--- src/rtl/jtframe_dwnld_pack_pkg.sv ---
// Shared types for the ioctl-to-SDRAM byte packer: output FSM states and
// the active-low byte-mask encodings used on prog_mask.
package jtframe_dwnld_pack_pkg;

  typedef enum logic {
    ST_IDLE,
    ST_WRITE
  } state_e;

  localparam logic [1:0] MASK_LO   = 2'b10;  // low lane only (even byte)
  localparam logic [1:0] MASK_HI   = 2'b01;  // high lane only (odd byte)
  localparam logic [1:0] MASK_W    = 2'b00;  // full 16-bit word
  localparam logic [1:0] MASK_NONE = 2'b11;

endpackage

--- src/rtl/jtframe_dwnld_fifo.sv ---
// Small synchronous FIFO. A push into a full FIFO is dropped and reported on
// drop_o, unless a pop frees a slot in the same cycle.
module jtframe_dwnld_fifo #(
  parameter int DW    = 31,
  parameter int FIFOW = 2
) (
  input  logic          clk,
  input  logic          rst_n,
  input  logic          push_i,
  input  logic [DW-1:0] din_i,
  input  logic          pop_i,
  output logic [DW-1:0] dout_o,
  output logic          empty_o,
  output logic          drop_o
);

  localparam int DEPTH = 2 ** FIFOW;

  logic [DW-1:0] mem_q [DEPTH];
  logic [FIFOW:0] wr_q, rd_q;
  logic full, do_pop, do_push;

  assign empty_o = (wr_q == rd_q);
  assign full    = (wr_q[FIFOW] != rd_q[FIFOW]) &&
                   (wr_q[FIFOW-1:0] == rd_q[FIFOW-1:0]);
  assign do_pop  = pop_i && !empty_o;
  assign do_push = push_i && (!full || do_pop);
  assign drop_o  = push_i && full && !do_pop;
  assign dout_o  = mem_q[rd_q[FIFOW-1:0]];

  // NOTE: non-blocking (<=) in clocked blocks so every register samples
  // pre-edge values regardless of statement order.
  always_ff @(posedge clk or negedge rst_n) begin
    if (!rst_n) begin
      wr_q <= '0;
      rd_q <= '0;
    end else begin
      if (do_push) wr_q <= wr_q + 1'b1;
      if (do_pop)  rd_q <= rd_q + 1'b1;
    end
  end

  // NOTE: storage is deliberately left out of reset; empty pointers already
  // make stale contents unreachable, and a reset-free array maps to RAM.
  always_ff @(posedge clk) begin
    if (do_push) mem_q[wr_q[FIFOW-1:0]] <= din_i;
  end

endmodule

--- src/rtl/jtframe_dwnld_pack.sv ---
// Packs the ioctl byte stream into masked 16-bit SDRAM writes (prog_* port)
// and keeps dwnld_busy high until the last word has been acknowledged.
module jtframe_dwnld_pack
  import jtframe_dwnld_pack_pkg::*;
#(
  parameter int SDRAMW = 22,
  parameter int FIFOW  = 2
) (
  input  logic              clk,
  input  logic              rst_n,
  input  logic              downloading,
  input  logic [24:0]       ioctl_addr,
  input  logic [7:0]        ioctl_dout,
  input  logic              ioctl_wr,
  output logic [SDRAMW-1:0] prog_addr,
  output logic [15:0]       prog_data,
  output logic [1:0]        prog_mask,
  output logic              prog_we,
  input  logic              prog_rdy,
  output logic              dwnld_busy,
  output logic              ovf
);

  localparam int AW = SDRAMW + 1;  // byte address bits carried through
  localparam int DW = AW + 8;
  localparam logic [6:0] TMO = 7'd64;

  logic          unused_addr;
  logic [DW-1:0] fifo_dout;
  logic [AW-1:0] fifo_addr;
  logic [7:0]    fifo_data;
  logic          fifo_empty, fifo_drop, pop;

  logic          pend_valid_q;
  logic [AW-1:0] pend_addr_q;
  logic [7:0]    pend_data_q;
  logic [6:0]    tmo_cnt_q;
  logic          pend_load, pend_clr;

  logic              issue;
  logic [SDRAMW-1:0] w_addr;
  logic [15:0]       w_data;
  logic [1:0]        w_mask;

  state_e state_q;
  logic   dl_q, dl_rise;

  assign unused_addr = ^ioctl_addr[24:AW];
  assign fifo_addr   = fifo_dout[DW-1:8];
  assign fifo_data   = fifo_dout[7:0];
  assign dl_rise     = downloading && !dl_q;

  jtframe_dwnld_fifo #(.DW(DW), .FIFOW(FIFOW)) u_fifo (
    .clk     (clk),
    .rst_n   (rst_n),
    .push_i  (ioctl_wr && downloading),
    .din_i   ({ioctl_addr[AW-1:0], ioctl_dout}),
    .pop_i   (pop),
    .dout_o  (fifo_dout),
    .empty_o (fifo_empty),
    .drop_o  (fifo_drop)
  );

  // Packer decision; only acts while the output FSM is idle.
  // NOTE: every always_comb output gets a default first so no path infers a latch.
  always_comb begin
    pop       = 1'b0;
    issue     = 1'b0;
    pend_load = 1'b0;
    pend_clr  = 1'b0;
    w_addr    = pend_addr_q[AW-1:1];
    w_data    = {pend_data_q, pend_data_q};
    w_mask    = MASK_LO;
    if (state_q == ST_IDLE) begin
      if (!fifo_empty) begin
        if (pend_valid_q) begin
          issue    = 1'b1;
          pend_clr = 1'b1;
          if (fifo_addr[0] && fifo_addr[AW-1:1] == pend_addr_q[AW-1:1]) begin
            pop    = 1'b1;
            w_data = {fifo_data, pend_data_q};
            w_mask = MASK_W;
          end
        end else if (fifo_addr[0]) begin
          pop    = 1'b1;
          issue  = 1'b1;
          w_addr = fifo_addr[AW-1:1];
          w_data = {fifo_data, fifo_data};
          w_mask = MASK_HI;
        end else begin
          pop       = 1'b1;
          pend_load = 1'b1;
        end
      end else if (pend_valid_q && (!downloading || tmo_cnt_q == TMO)) begin
        issue    = 1'b1;
        pend_clr = 1'b1;
      end
    end
  end

  always_ff @(posedge clk or negedge rst_n) begin
    if (!rst_n) begin
      pend_valid_q <= 1'b0;
      pend_addr_q  <= '0;
      pend_data_q  <= '0;
      tmo_cnt_q    <= '0;
    end else begin
      if (pend_load) begin
        pend_valid_q <= 1'b1;
        pend_addr_q  <= fifo_addr;
        pend_data_q  <= fifo_data;
      end else if (pend_clr) begin
        pend_valid_q <= 1'b0;
      end
      tmo_cnt_q <= (pend_valid_q && fifo_empty && !issue) ? tmo_cnt_q + 1'b1 : '0;
    end
  end

  always_ff @(posedge clk or negedge rst_n) begin
    if (!rst_n) begin
      state_q   <= ST_IDLE;
      prog_we   <= 1'b0;
      prog_addr <= '0;
      prog_data <= '0;
      prog_mask <= MASK_NONE;
    end else begin
      case (state_q)
        ST_IDLE: if (issue) begin
          prog_addr <= w_addr;
          prog_data <= w_data;
          prog_mask <= w_mask;
          prog_we   <= 1'b1;
          state_q   <= ST_WRITE;
        end
        ST_WRITE: if (prog_rdy) begin
          prog_we <= 1'b0;
          state_q <= ST_IDLE;
        end
        default: state_q <= ST_IDLE;
      endcase
    end
  end

  always_ff @(posedge clk or negedge rst_n) begin
    if (!rst_n) begin
      dl_q       <= 1'b0;
      ovf        <= 1'b0;
      dwnld_busy <= 1'b0;
    end else begin
      dl_q <= downloading;
      ovf  <= (ovf && !dl_rise) || fifo_drop;
      if (dl_rise)
        dwnld_busy <= 1'b1;
      else if (!downloading && fifo_empty && !pend_valid_q && state_q == ST_IDLE)
        dwnld_busy <= 1'b0;
    end
  end

endmodule
--- config.mk ---
export PLATFORM = asap7
export DESIGN_NAME = jtframe_dwnld_pack
export DESIGN_NICKNAME = d
export VERILOG_FILES = /design/src/rtl/jtframe_dwnld_pack_pkg.sv /design/src/rtl/jtframe_dwnld_fifo.sv /design/src/rtl/jtframe_dwnld_pack.sv
export SDC_FILE = /design/constraint.sdc
export NUM_CORES = 1
export LEC_CHECK = 0
export ABC_AREA = 1
export BUFFER_PORTS_ARGS = -buffer_cell BUFx2_ASAP7_75t_R
export CORE_MARGIN = 0.5
export CORE_UTILIZATION = 40
export CORNER = TC
export CTS_BUF_LIST = BUFx4_ASAP7_75t_R
export CTS_CLUSTER_DIAMETER = 30
export CTS_CLUSTER_SIZE = 8
export DETAILED_ROUTE_END_ITERATION = 10
export PLACE_DENSITY = 0.55
export SETUP_SLACK_MARGIN = 30.0
export SLEW_MARGIN = 20
export SYNTH_ARGS = -nofsm -noshare
export SYNTH_HDL_FRONTEND = slang
export SYNTH_HIERARCHICAL = 1
export SYNTH_MINIMUM_KEEP_SIZE = 0
export SYNTH_SLANG_ARGS = --single-unit
--- constraint.sdc ---
# times in ps, capacitances in fF
create_clock -name clk -period 1520 [get_ports clk]
set_clock_uncertainty 20 [all_clocks]
set_input_delay 76 -clock clk [delete_from_list [all_inputs] [get_ports clk]]
set_output_delay 76 -clock clk [all_outputs]
set_load 3 [all_outputs]
Word level (Yosys, flattened, before mapping)
Memory sizes are Yosys's and may differ from the RTL's.
Index checks and enable logic that the tools add are counted.

word-level totals
  bits in writable memories = 124
  register bits = 90
  word-level logic and storage cells = 96
  output and inout port bits = 43
  memories kept = 1
  input port bits = 38

operators by class
  equality and inequality tests = 7
  $add $sub $neg = 3
  muxes and demuxes = 40
  reductions and logical operators = 30
  bitwise logic cells = 1

memories
  memory        depth  width  rd ports  clocked after memory_dff  wr ports  RTL line                  RTL
  u_fifo.mem_q  4      31     1         0                         1         jtframe_dwnld_fifo.sv:19  logic [DW-1:0] mem_q [DEPTH];

operator list
  kind                   count
  $mux W22               3
  $mux W16               4
  $mux W1                26
  $eq A22 B22 Y1         1
  $logic_and A1 B1 Y1    15
  $logic_not A1 Y1       8
  $mux W2                4
  $add A7 B1 Y7 const B  1
  $eq A7 B7 Y1 const B   1
  $mux W7                1
  $add A3 B1 Y3 const B  2
  $ne A2 B2 Y1 const B   2
  $pmux W1 S2            2
  $reduce_and A2 Y1      2
  $reduce_bool A2 Y1     2
  $eq A3 B3 Y1           1
  $logic_or A1 B1 Y1     3
  $eq A2 B2 Y1           1
  $ne A1 B1 Y1           1
  $not A1 Y1             1

Depth between registers and ports, before layout
Gate-level depths: netlist of run 1.
An unclocked memory read counts as a cell.

  word-level depth = 12
  gate-level depth with buffers = 21
  mapped depth without buffers = 16

Cells and area by module
The synthesis of run 1 kept the hierarchy.

by module, submodules not included
  module              area each (um^2)  times used  seq. area each (um^2)  cells an instance
  jtframe_dwnld_fifo  127.123           1           38.433                 902
  jtframe_dwnld_pack  67.870            1           31.464                 479

Least setup slack after synthesis of run 1
OpenSTA, ideal clock, no wires.

  path type = register to register
  start = register u_fifo.rd_q[0]
  end = memory u_fifo.mem_q[1][21]
  arrival time = 528.9 ps
  required time = 1,479.5 ps
  stages on the path, launching flop included = 21
  path buffers = 5
  clock period less this slack = 569.4 ps
  setup slack = 950.6 ps
  setup time = 20.5 ps
  cells stage by stage = DFFASRHQNx1 BUFx2 INVx1 NOR2x1 BUFx2 AO22x1 AO21x1 XOR2x2 NAND2x1 NOR2x1 NAND3x1 OAI21x1 BUFx12f AND3x4 INVx1 NAND2x1 OAI21x1 BUFx4f BUFx3 OAI21x1 NAND2x2

between the ends
  longest elaborated chain between the ends = 12
  elaborated cells between the ends (all ways) = 17
  classes of those cells = eq/ne (3); mux (6); reduce/logical (7); memory (1)

RTL lines
  element                        RTL line                  RTL
  start: declaration             jtframe_dwnld_fifo.sv:20  logic [FIFOW:0] wr_q, rd_q;
  start signal: assignment       jtframe_dwnld_fifo.sv:39  if (do_pop) rd_q <= rd_q + 1'b1;
  $mem_v2 Z4 W31                 n/a
  net fifo_dout[17]              jtframe_dwnld_pack.sv:29  logic [DW-1:0] fifo_dout;
  $eq A22 B22 Y1                 jtframe_dwnld_pack.sv:79  if (fifo_addr[0] && fifo_addr[AW-1:1] == pend_addr_q[AW-1:1]) begin
  $logic_and A1 B1 Y1            jtframe_dwnld_pack.sv:79
  $mux W1                        jtframe_dwnld_pack.sv:79
  $mux W1                        jtframe_dwnld_pack.sv:76  if (pend_valid_q) begin
  $mux W1                        jtframe_dwnld_pack.sv:75  if (!fifo_empty) begin
  $mux W1                        jtframe_dwnld_pack.sv:74  if (state_q == ST_IDLE) begin
  net pop                        jtframe_dwnld_pack.sv:32  logic fifo_empty, fifo_drop, pop;
  $logic_and A1 B1 Y1            jtframe_dwnld_fifo.sv:26  assign do_pop = pop_i && !empty_o;
  $logic_or A1 B1 Y1             jtframe_dwnld_fifo.sv:27  assign do_push = push_i && (!full || do_pop);
  $logic_and A1 B1 Y1            jtframe_dwnld_fifo.sv:27
  $mux W1                        jtframe_dwnld_fifo.sv:46  if (do_push) mem_q[wr_q[FIFOW-1:0]] <= din_i;
  $mux W1 (implied by the code)  jtframe_dwnld_fifo.sv:46
  end: declaration               jtframe_dwnld_fifo.sv:19

The timed path passes the listed nets, and every way through them passes these cells.

Final worst setup path of run 1
  start = register u_fifo.rd_q[0]
  end = memory u_fifo.mem_q[0][27]

Same word-level chain as after synthesis.

==> metrics.csv, run 1 <==
stage,metric,value,unit
finish,share of layout cells above drive strength 1,0.241,
logic_synthesis,"Seq/Total Area, Yosys",0.358,
clock_tree,H-Tree Depth,1,
drt,Via Count,11300,
global_routing,Total GRT Usage,0.0838,
min_path,Hold Crit Class,input port to flop,
timing,Fin. Hold Viols,0,
worst_setup_path,Critical Path Start Type,flop,
drt,DR pass1 iterations,4,
power,leak pwr,139,nW
timing,final period utilization,0.673,
clock_tree,Root Buffer,BUFx4,
power,internal power,0.000570,W
clock_tree,"CTS clk-pin slew, worst paths",21,ps
power,P_sw,0.000495,W
outcome,status,"complete, no violations",
drt,DR WL M3,1720,µm
clock_tree,Clock Sinks,213,
drt,1st-iter DRT viols,202,
job,number of max-cap violations,0,
drt,DR vias/cell,6.72,
worst_setup_path,"Req. time, crit path",1587,ps
placement,gpl congestion,0.533,
timing,Max Slew Vio Count,0,
min_path,Hold Path Depth,4,
floorplan,initial core utilization,0.405,
logic_synthesis,synthesized flop and latch total,213,
timing,fmax,0.978,GHz
placement,HPWL after detailed placement,2210,µm
placement,I/O Buffers,78,
placement,placed cell area,198,µm²
logic_synthesis,synthesized cell area,195,µm²
finish,final instance area,206,µm²
logic_synthesis,mean post-synth cell area,0.141,µm²
worst_setup_path,Worst Path Arrival,1090,ps
timing,actual slew at the worst max-slew pin,265,ps
power,clock network fraction of total power,0.103,
clock_tree,Max clock buf depth,3,
finish,fillers,2468,
global_routing,largest net degree at the start of global routing,130,
worst_setup_path,Crit Path Category,flop to flop,
finish,diodes inserted,0,
clock_tree,Post CTS Setup Buffer Count,0,
logic_synthesis,library cells used by synthesis,37,
drt,WL M4,193,µm
global_routing,number of global-route vias before repair,10500,
floorplan,io pins,81,
logic_synthesis,Area contributors post-synth,"DFFHQNx1, DFFASRHQNx1, NAND3x2",
floorplan,core area,482,µm²
timing,RSZ-0062 raised after global routing,false,
logic_synthesis,area share of the largest cell type after synthesis,0.185,
power,Max VDD drop,3800,µV
drt,wl on M2,1660,µm
worst_setup_path,crit-path max FO,72,
logic_synthesis,Yosys warning total,33,
logic_synthesis,"area leader, netlist",DFFHQNx1,
clock_tree,TritonCTS buffer count,30,
global_routing,Congestion Overflow GR,0,
clock_tree,latest clock arrival within the worst-skew pair,101,ps
floorplan,Die W,23.1,µm
logic_synthesis,Syn Inst Count,1381,
power,share of power burned in registers,0.306,
timing,number of setup violations in the final report,0,
drt,DRC errors left,0,
timing,Final TNS setup,0,ps
finish,nets,1542,
drt,antenna-violating nets left,0,
global_routing,first-pass GRT wire length,5680,µm
worst_setup_path,cells on worst reg2reg path,15,
drt,Total Routed Length,3660,µm
timing,crit path time final,1023,ps
timing,slew margin rel.,0.172,
power,Combinational Power Share,0.591,
floorplan,area of the die,533,µm²
power,sw frac,0.465,
power,Cell Pwr Density,5180,nW/µm²
timing,smallest hold slack,9.78,ps
worst_setup_path,nature of the critical path endpoint,flop,
clock_tree,TritonCTS clock tree,built,
floorplan,Cell Rows,81,
drt,routed len/inst,2.18,µm
floorplan,Die Ht,23.1,µm
finish,Synth-to-Final Area Change,5.52,%
==> critical path, stage by stage, from the launching register on <==
cell         delay [ps]
DFFASRHQNx1         134
BUFx6f               67
NOR2x1              121
AO22x1               53
AO21x1               39
XOR2x2               42
AND3x1               27
NAND3x1              14
OAI21x1              71
AND3x4               53
AOI21x1              15
AOI21x1              23
BUFx10               70
BUFx6f              105
NAND3x1              22
NAND2x1              17
==> area by class of cell <==
| type | count | area [µm²] | share of cell area |
|---|---|---|---|
| Inverter | 201 | 8.92 | 0.0434 |
| Tap cell | 162 | 4.72 | 0.0230 |
| Multi-Input combinational cell | 837 | 103 | 0.503 |
| Clock buffer | 45 | 4.59 | 0.0223 |
| Tie cell | 89 | 3.89 | 0.0189 |
| Sequential cell | 213 | 69.9 | 0.340 |
| Clock inverter | 1 | 0.0583 | 0.000283 |
| Timing Repair Buffer | 132 | 10.2 | 0.0498 |
==> synthesized netlist by cell type, drive strengths merged <==
cell,number
INV,201
AO21,157
NOR2,150
NAND2,147
NAND3,133
OAI21,132
BUF,128
DFFHQN,124
DFFASRHQN,89
AO22,31
AOI21,22
XOR2,20
AND2,13
XNOR2,11
AND3,6
OR3,6
AND4,3
OA21,3
TIEHI,2
NOR3,1
OA211,1
OR4,1
==> per-layer routing <==
metal	global-route usage	share of wire	vias up
M2	0.216	0.45	6351
M3	0.162	0.47	398
M6	0	0	0
M4	0.0162	0.053	90
M1	-	-	4443
M7	0	0	-
M5	0.0175	0.024	0
==> sequential cells by signal, indices dropped and copies added (netlist names), 2 cells and up <==
register      cells
pend_addr_q      22
pend_data_q       8
prog_addr        22
prog_data        16
prog_mask         2
tmo_cnt_q         7
u_fifo/mem_q    124
u_fifo/rd_q       3
u_fifo/wr_q       3
==> placed cells by master, fill, tap and decap left out <==
| cell | instances |
|---|---|
| NAND3x2 | 60 |
| XOR2x1 | 2 |
| AND3x4 | 1 |
| NAND3x1 | 73 |
| NOR3x1 | 1 |
| INVx2 | 7 |
| AO21x2 | 20 |
| TIEHIx1 | 89 |
| DFFHQNx1 | 124 |
| AND3x1 | 5 |
| OR4x1 | 1 |
| OA211x2 | 1 |
| NOR2x2 | 3 |
| OR3x1 | 6 |
| NAND2x1 | 86 |
| INVx4 | 1 |
| INVx1 | 194 |
| NOR2x1 | 147 |
| OA21x2 | 3 |
| AND4x1 | 3 |
| AO21x1 | 137 |
| BUFx2 | 117 |
| AO22x1 | 31 |
| NAND2x2 | 61 |
| DFFASRHQNx1 | 89 |
| BUFx6f | 3 |
| AND2x2 | 13 |
| OAI21x1 | 132 |
| BUFx10 | 2 |
| XOR2x2 | 18 |
| BUFx4 | 45 |
| XNOR2x2 | 1 |
| BUFx3 | 10 |
| XNOR2x1 | 10 |
| AOI21x1 | 22 |
==> cell families (layout without fill, tap and decap cells) <==
group	after synthesis	count (layout)	synth area share
and+or+nand+nor	460	460	0.317
AOI/OAI and AO/OA	346	346	0.187
buffers and inverters	329	379	0.111
xor gates and xnor gates	31	31	0.0264
other	2	89	0.000449
DFF	213	213	0.358
==> power by group through the flow <==
stage               Sequential (W)  Clock, W  Combinational [W]
CTS                       0.000327  0.000112           0.000636
global placement          0.000332         0           0.000629
global route              0.000330  0.000118           0.000665
detailed placement        0.000333         0           0.000632
finish                    0.000326  0.000110           0.000630
floorplan                 0.000323         0           0.000603
==> through the flow <==
stage | total power (W) | instances | worst slack, ps | utilization
floorplan | 0.000926 | 1468 | 951 | -
global placement | 0.000961 | 1594 | 530 | 0.411
detailed placement | 0.000965 | 1594 | 526 | 0.411
CTS | 0.00107 | 1679 | 528 | 0.427
global route | 0.00111 | 1680 | 468 | 0.427
finish | 0.00107 | 1680 | 497 | 0.427
==> final timing paths <==
kind                                startpoint             endpoint  slack (ps)
max                             u_fifo/rd_q[0]  u_fifo/mem_q[0][27]         497
min                             ioctl_addr[22]  u_fifo/mem_q[1][30]          10
max reg2reg                     u_fifo/rd_q[0]  u_fifo/mem_q[0][27]         497
min reg2reg                u_fifo/mem_q[3][18]  u_fifo/mem_q[3][18]          41
max in group asynchronous                rst_n         prog_mask[0]        1357
min in group asynchronous                rst_n         prog_data[6]          18
==> what timing repair did <==
action                                 CTS  global route
gates resized for setup                  0             0
endpoints found under the hold margin  155             2
hold buffers                            39             1
No activity file was read; power rests on OpenSTA's default activity.
==> inputs of run 2 (changes only) <==
--- a/config.mk
+++ b/config.mk
@@ -5,7 +5,7 @@
 export SDC_FILE = /design/constraint.sdc
 export NUM_CORES = 1
 export LEC_CHECK = 0
-export ABC_AREA = 1
+export ABC_AREA = 0
 export BUFFER_PORTS_ARGS = -buffer_cell BUFx2_ASAP7_75t_R
 export CORE_MARGIN = 0.5
 export CORE_UTILIZATION = 40
@@ -14,7 +14,7 @@
 export CTS_CLUSTER_DIAMETER = 30
 export CTS_CLUSTER_SIZE = 8
 export DETAILED_ROUTE_END_ITERATION = 10
-export PLACE_DENSITY = 0.55
+export PLACE_DENSITY = 0.58
 export SETUP_SLACK_MARGIN = 30.0
 export SLEW_MARGIN = 20
 export SYNTH_ARGS = -nofsm -noshare
==> constraint.sdc (replaced) <==
# times in ps, capacitances in fF
create_clock -name clk -period 827 [get_ports clk]
set_clock_uncertainty 20 [all_clocks]
set_input_delay 41.35 -clock clk [delete_from_list [all_inputs] [get_ports clk]]
set_output_delay 41.35 -clock clk [all_outputs]
set_load 3 [all_outputs]
==> run 2 against run 1 <==
Compared with the run above: global-route usage grew 0.44 points; die area down 21%; first-iteration DRC count down 5.4%; power is 78% higher; via count down 6.4%; wire length down 14%; flip-flop and latch count did not move; combinational power up 65%; cell area shrank 15%; critical path depth down 1; highest routed layer unchanged.
==> metrics.csv, run 2 <==
stage,metric,value,unit,change
clock_tree,"CTS clk-pin slew, worst paths",21,ps,about the same
logic_synthesis,"Seq/Total Area, Yosys",0.457,,+0.0984
timing,smallest hold slack,7.93,ps,-1.84 ps
floorplan,Die Ht,20.6,µm,-11%
logic_synthesis,cell with the most instances after synthesis,INVx1,,
worst_setup_path,nature of the critical path endpoint,flop,,
drt,DR pass1 iterations,3,,-1
clock_tree,TritonCTS buffer count,30,,unchanged
drt,antenna-violating nets left,0,,unchanged
clock_tree,Root Buffer,BUFx4,,
floorplan,Die W,20.6,µm,-11%
power,Combinational Power Share,0.546,,-0.045
finish,"commonest non-fill, non-tap cell in the layout",BUFx2,,
logic_synthesis,Yosys warning total,33,,unchanged
job,number of max-cap violations,0,,unchanged
floorplan,io pins,81,,unchanged
finish,diodes inserted,0,,unchanged
floorplan,area of the die,423,µm²,-21%
placement,I/O Buffers,78,,unchanged
min_path,Hold Crit Class,input port to asynchronous set/reset pin,,
timing,Final TNS setup,0,ps,unchanged
worst_setup_path,cells on worst reg2reg path,14,,-1
floorplan,Cell Rows,72,,-11%
worst_setup_path,Worst Path Arrival,798,ps,-292 ps
clock_tree,H-Tree Depth,1,,unchanged
drt,routed len/inst,2.01,µm,-7.5%
worst_setup_path,Crit Path Category,flop to flop,,
timing,crit path time final,734,ps,-289 ps
logic_synthesis,mean post-synth cell area,0.135,µm²,-4.2%
drt,Total Routed Length,3130,µm,-14%
power,Cell Pwr Density,10800,nW/µm²,+110%
placement,gpl congestion,0.530,,-0.62%
clock_tree,TritonCTS clock tree,built,,
logic_synthesis,area share of the largest cell type after synthesis,0.236,,+0.0509
timing,number of setup violations in the final report,0,,unchanged
power,internal power,0.00114,W,+100%
drt,DR vias/cell,6.79,,+1.1%
power,P_sw,0.000753,W,+52%
worst_setup_path,"Req. time, crit path",891,ps,-696 ps
power,sw frac,0.398,,-0.0672
worst_setup_path,crit-path max FO,128,,+78%
power,Max VDD drop,3280,µV,-14%
power,leak pwr,127,nW,-8.8%
finish,nets,1435,,-6.9%
logic_synthesis,"area leader, netlist",DFFHQNx1,,
timing,Fin. Hold Viols,0,,unchanged
clock_tree,latest clock arrival within the worst-skew pair,99,ps,-3 ps
finish,share of layout cells above drive strength 1,0.328,,+0.0868
worst_setup_path,Reg2Reg Setup Slack,93,ps,-404 ps
worst_setup_path,Crit Reg-Reg Endpoint,u_fifo/mem_q[1][10],,
worst_setup_path,r2r startpoint,u_fifo/rd_q[1],,
logic_synthesis,synthesized cell area,153,µm²,-22%
outcome,status,"complete, no violations",,
finish,max FFs per register,124,,unchanged
global_routing,largest net degree at the start of global routing,129,,-0.77%
drt,Via Count,10600,,-6.4%
worst_setup_path,Critical Path Start Type,flop,,
clock_tree,Max clock buf depth,3,,unchanged
global_routing,Global Route M3 Usage,0.175,,+0.0131
logic_synthesis,Area contributors post-synth,"DFFHQNx1, DFFASRHQNx1, AO21x1",,
clock_tree,Post CTS Setup Buffer Count,0,,unchanged
logic_synthesis,top cells by instance count after synthesis,"INVx1, AO21x1, DFFHQNx1",,
timing,fmax,1.36,GHz,+39%
finish,"commonest cells after routing, fill and taps aside","BUFx2, INVx1, AO21x1",,
logic_synthesis,Post-synth ARST share,0.418,,unchanged
clock_tree,cts hold-fix bufs,139,,+260%
clock_tree,Clock Sinks,213,,unchanged
global_routing,Total GRT Usage,0.0882,,+0.00439
global_routing,GRT busiest layer,M2,,
floorplan,initial core utilization,0.404,,-0.000943
timing,RSZ-0062 raised after global routing,false,,
logic_synthesis,library cells used by synthesis,34,,-8.1%
power,share of power burned in registers,0.347,,+0.041
clock_tree,cts repair resizes,0,,unchanged
timing,Max Slew Vio Count,0,,unchanged
placement,HPWL after detailed placement,1860,µm,-16%
drt,1st-iter DRT viols,191,,-5.4%
global_routing,first-pass GRT wire length,4920,µm,-13%
global_routing,Congestion Overflow GR,0,,unchanged
floorplan,core area,379,µm²,-21%
global_routing,number of global-route vias before repair,9633,,-8.6%
power,clock network fraction of total power,0.106,,+0.003
timing,actual slew at the worst max-slew pin,192,ps,-72.8 ps
finish,Synth-to-Final Area Change,14.2,%,
global_routing,global-route track usage on M2,0.224,,+0.00861
logic_synthesis,synthesized flop and latch total,213,,unchanged
logic_synthesis,predominant post-synthesis flop cell,DFFHQNx1,,
drt,DRC errors left,0,,unchanged
global_routing,M4 GRT Util,0.0152,,-0.00100
timing,final period utilization,0.888,,+0.215
timing,slew margin rel.,0.399,,+0.227
logic_synthesis,Syn Inst Count,1131,,-18%
[run 2: per-layer routing]
metal	wire (µm)	share of wire
M2	1380	0.44
M3	1480	0.47
M4	200	0.064
M5	72	0.023
M6	0	0
M7	0	0
[run 2: power groups by stage]
| stage | clock network [W] | registers (W) | logic, W |
|---|---|---|---|
| after floorplan | 0 | 0.000657 | 0.000940 |
| after global placement | 0 | 0.000669 | 0.000994 |
| after detailed placement | 0 | 0.000671 | 0.00100 |
| after CTS | 0.000204 | 0.000659 | 0.00104 |
| after global routing | 0.000215 | 0.000668 | 0.00109 |
| final | 0.000201 | 0.000658 | 0.00104 |
[run 2: final cells by class]
class                           instances  area (µm²)
Clock buffer                           46        4.69
Tap cell                              144        4.20
Sequential cell                       213        69.9
Multi-Input combinational cell        680        68.1
Fill cell                            2047         204
Tie cell                               89        3.89
Inverter                              152        6.65
Timing Repair Buffer                  231        17.2
Clock inverter                          1      0.0583
[run 2: worst max path at each step]
stage	endpoint	startpoint	cells past startpoint	slack, ps
detailed placement	u_fifo/mem_q[1][15]	u_fifo/rd_q[0]	12	109
floorplan	u_fifo/wr_q[1]	u_fifo/rd_q[1]	16	262
global placement	u_fifo/wr_q[2]	u_fifo/rd_q[0]	12	110
finish	u_fifo/mem_q[1][10]	u_fifo/rd_q[1]	14	93
global route	u_fifo/mem_q[1][14]	u_fifo/rd_q[0]	13	68
CTS	u_fifo/mem_q[1][12]	u_fifo/rd_q[0]	13	91
[run 2: cell families after synthesis]
logic type             Yosys count  synth area share
flip-flops                     213             0.457
buffers and inverters          236            0.0978
XOR/XNOR                        28            0.0303
AO/OA/AOI/OAI                  372             0.252
AND/OR/NAND/NOR                280             0.163
other                            2          0.000572
[run 2: per-stage QoR]
step	area (µm²)	std cells	setup slack, ps	total power (W)	utilization
final	175	1556	92.7	0.00189	0.461
after global routing	175	1556	68.3	0.00197	0.461
after global placement	160	1370	110	0.00166	0.422
after CTS	175	1556	91.5	0.00190	0.461
after floorplan	157	1218	262	0.00160	-
after detailed placement	160	1370	109	0.00167	0.422
[run 2: critical path, cell delays in order (launching register included)]
cell	delay, ps
DFFASRHQNx1	61
BUFx10	47
NAND2x1	37
OA211x2	32
AO21x1	32
XOR2x1	29
AND4x1	32
AND5x1	45
AO31x2	52
AND2x4	38
OR4x1	27
BUFx3	61
AND2x2	86
AO21x2	42
BUFx2	18
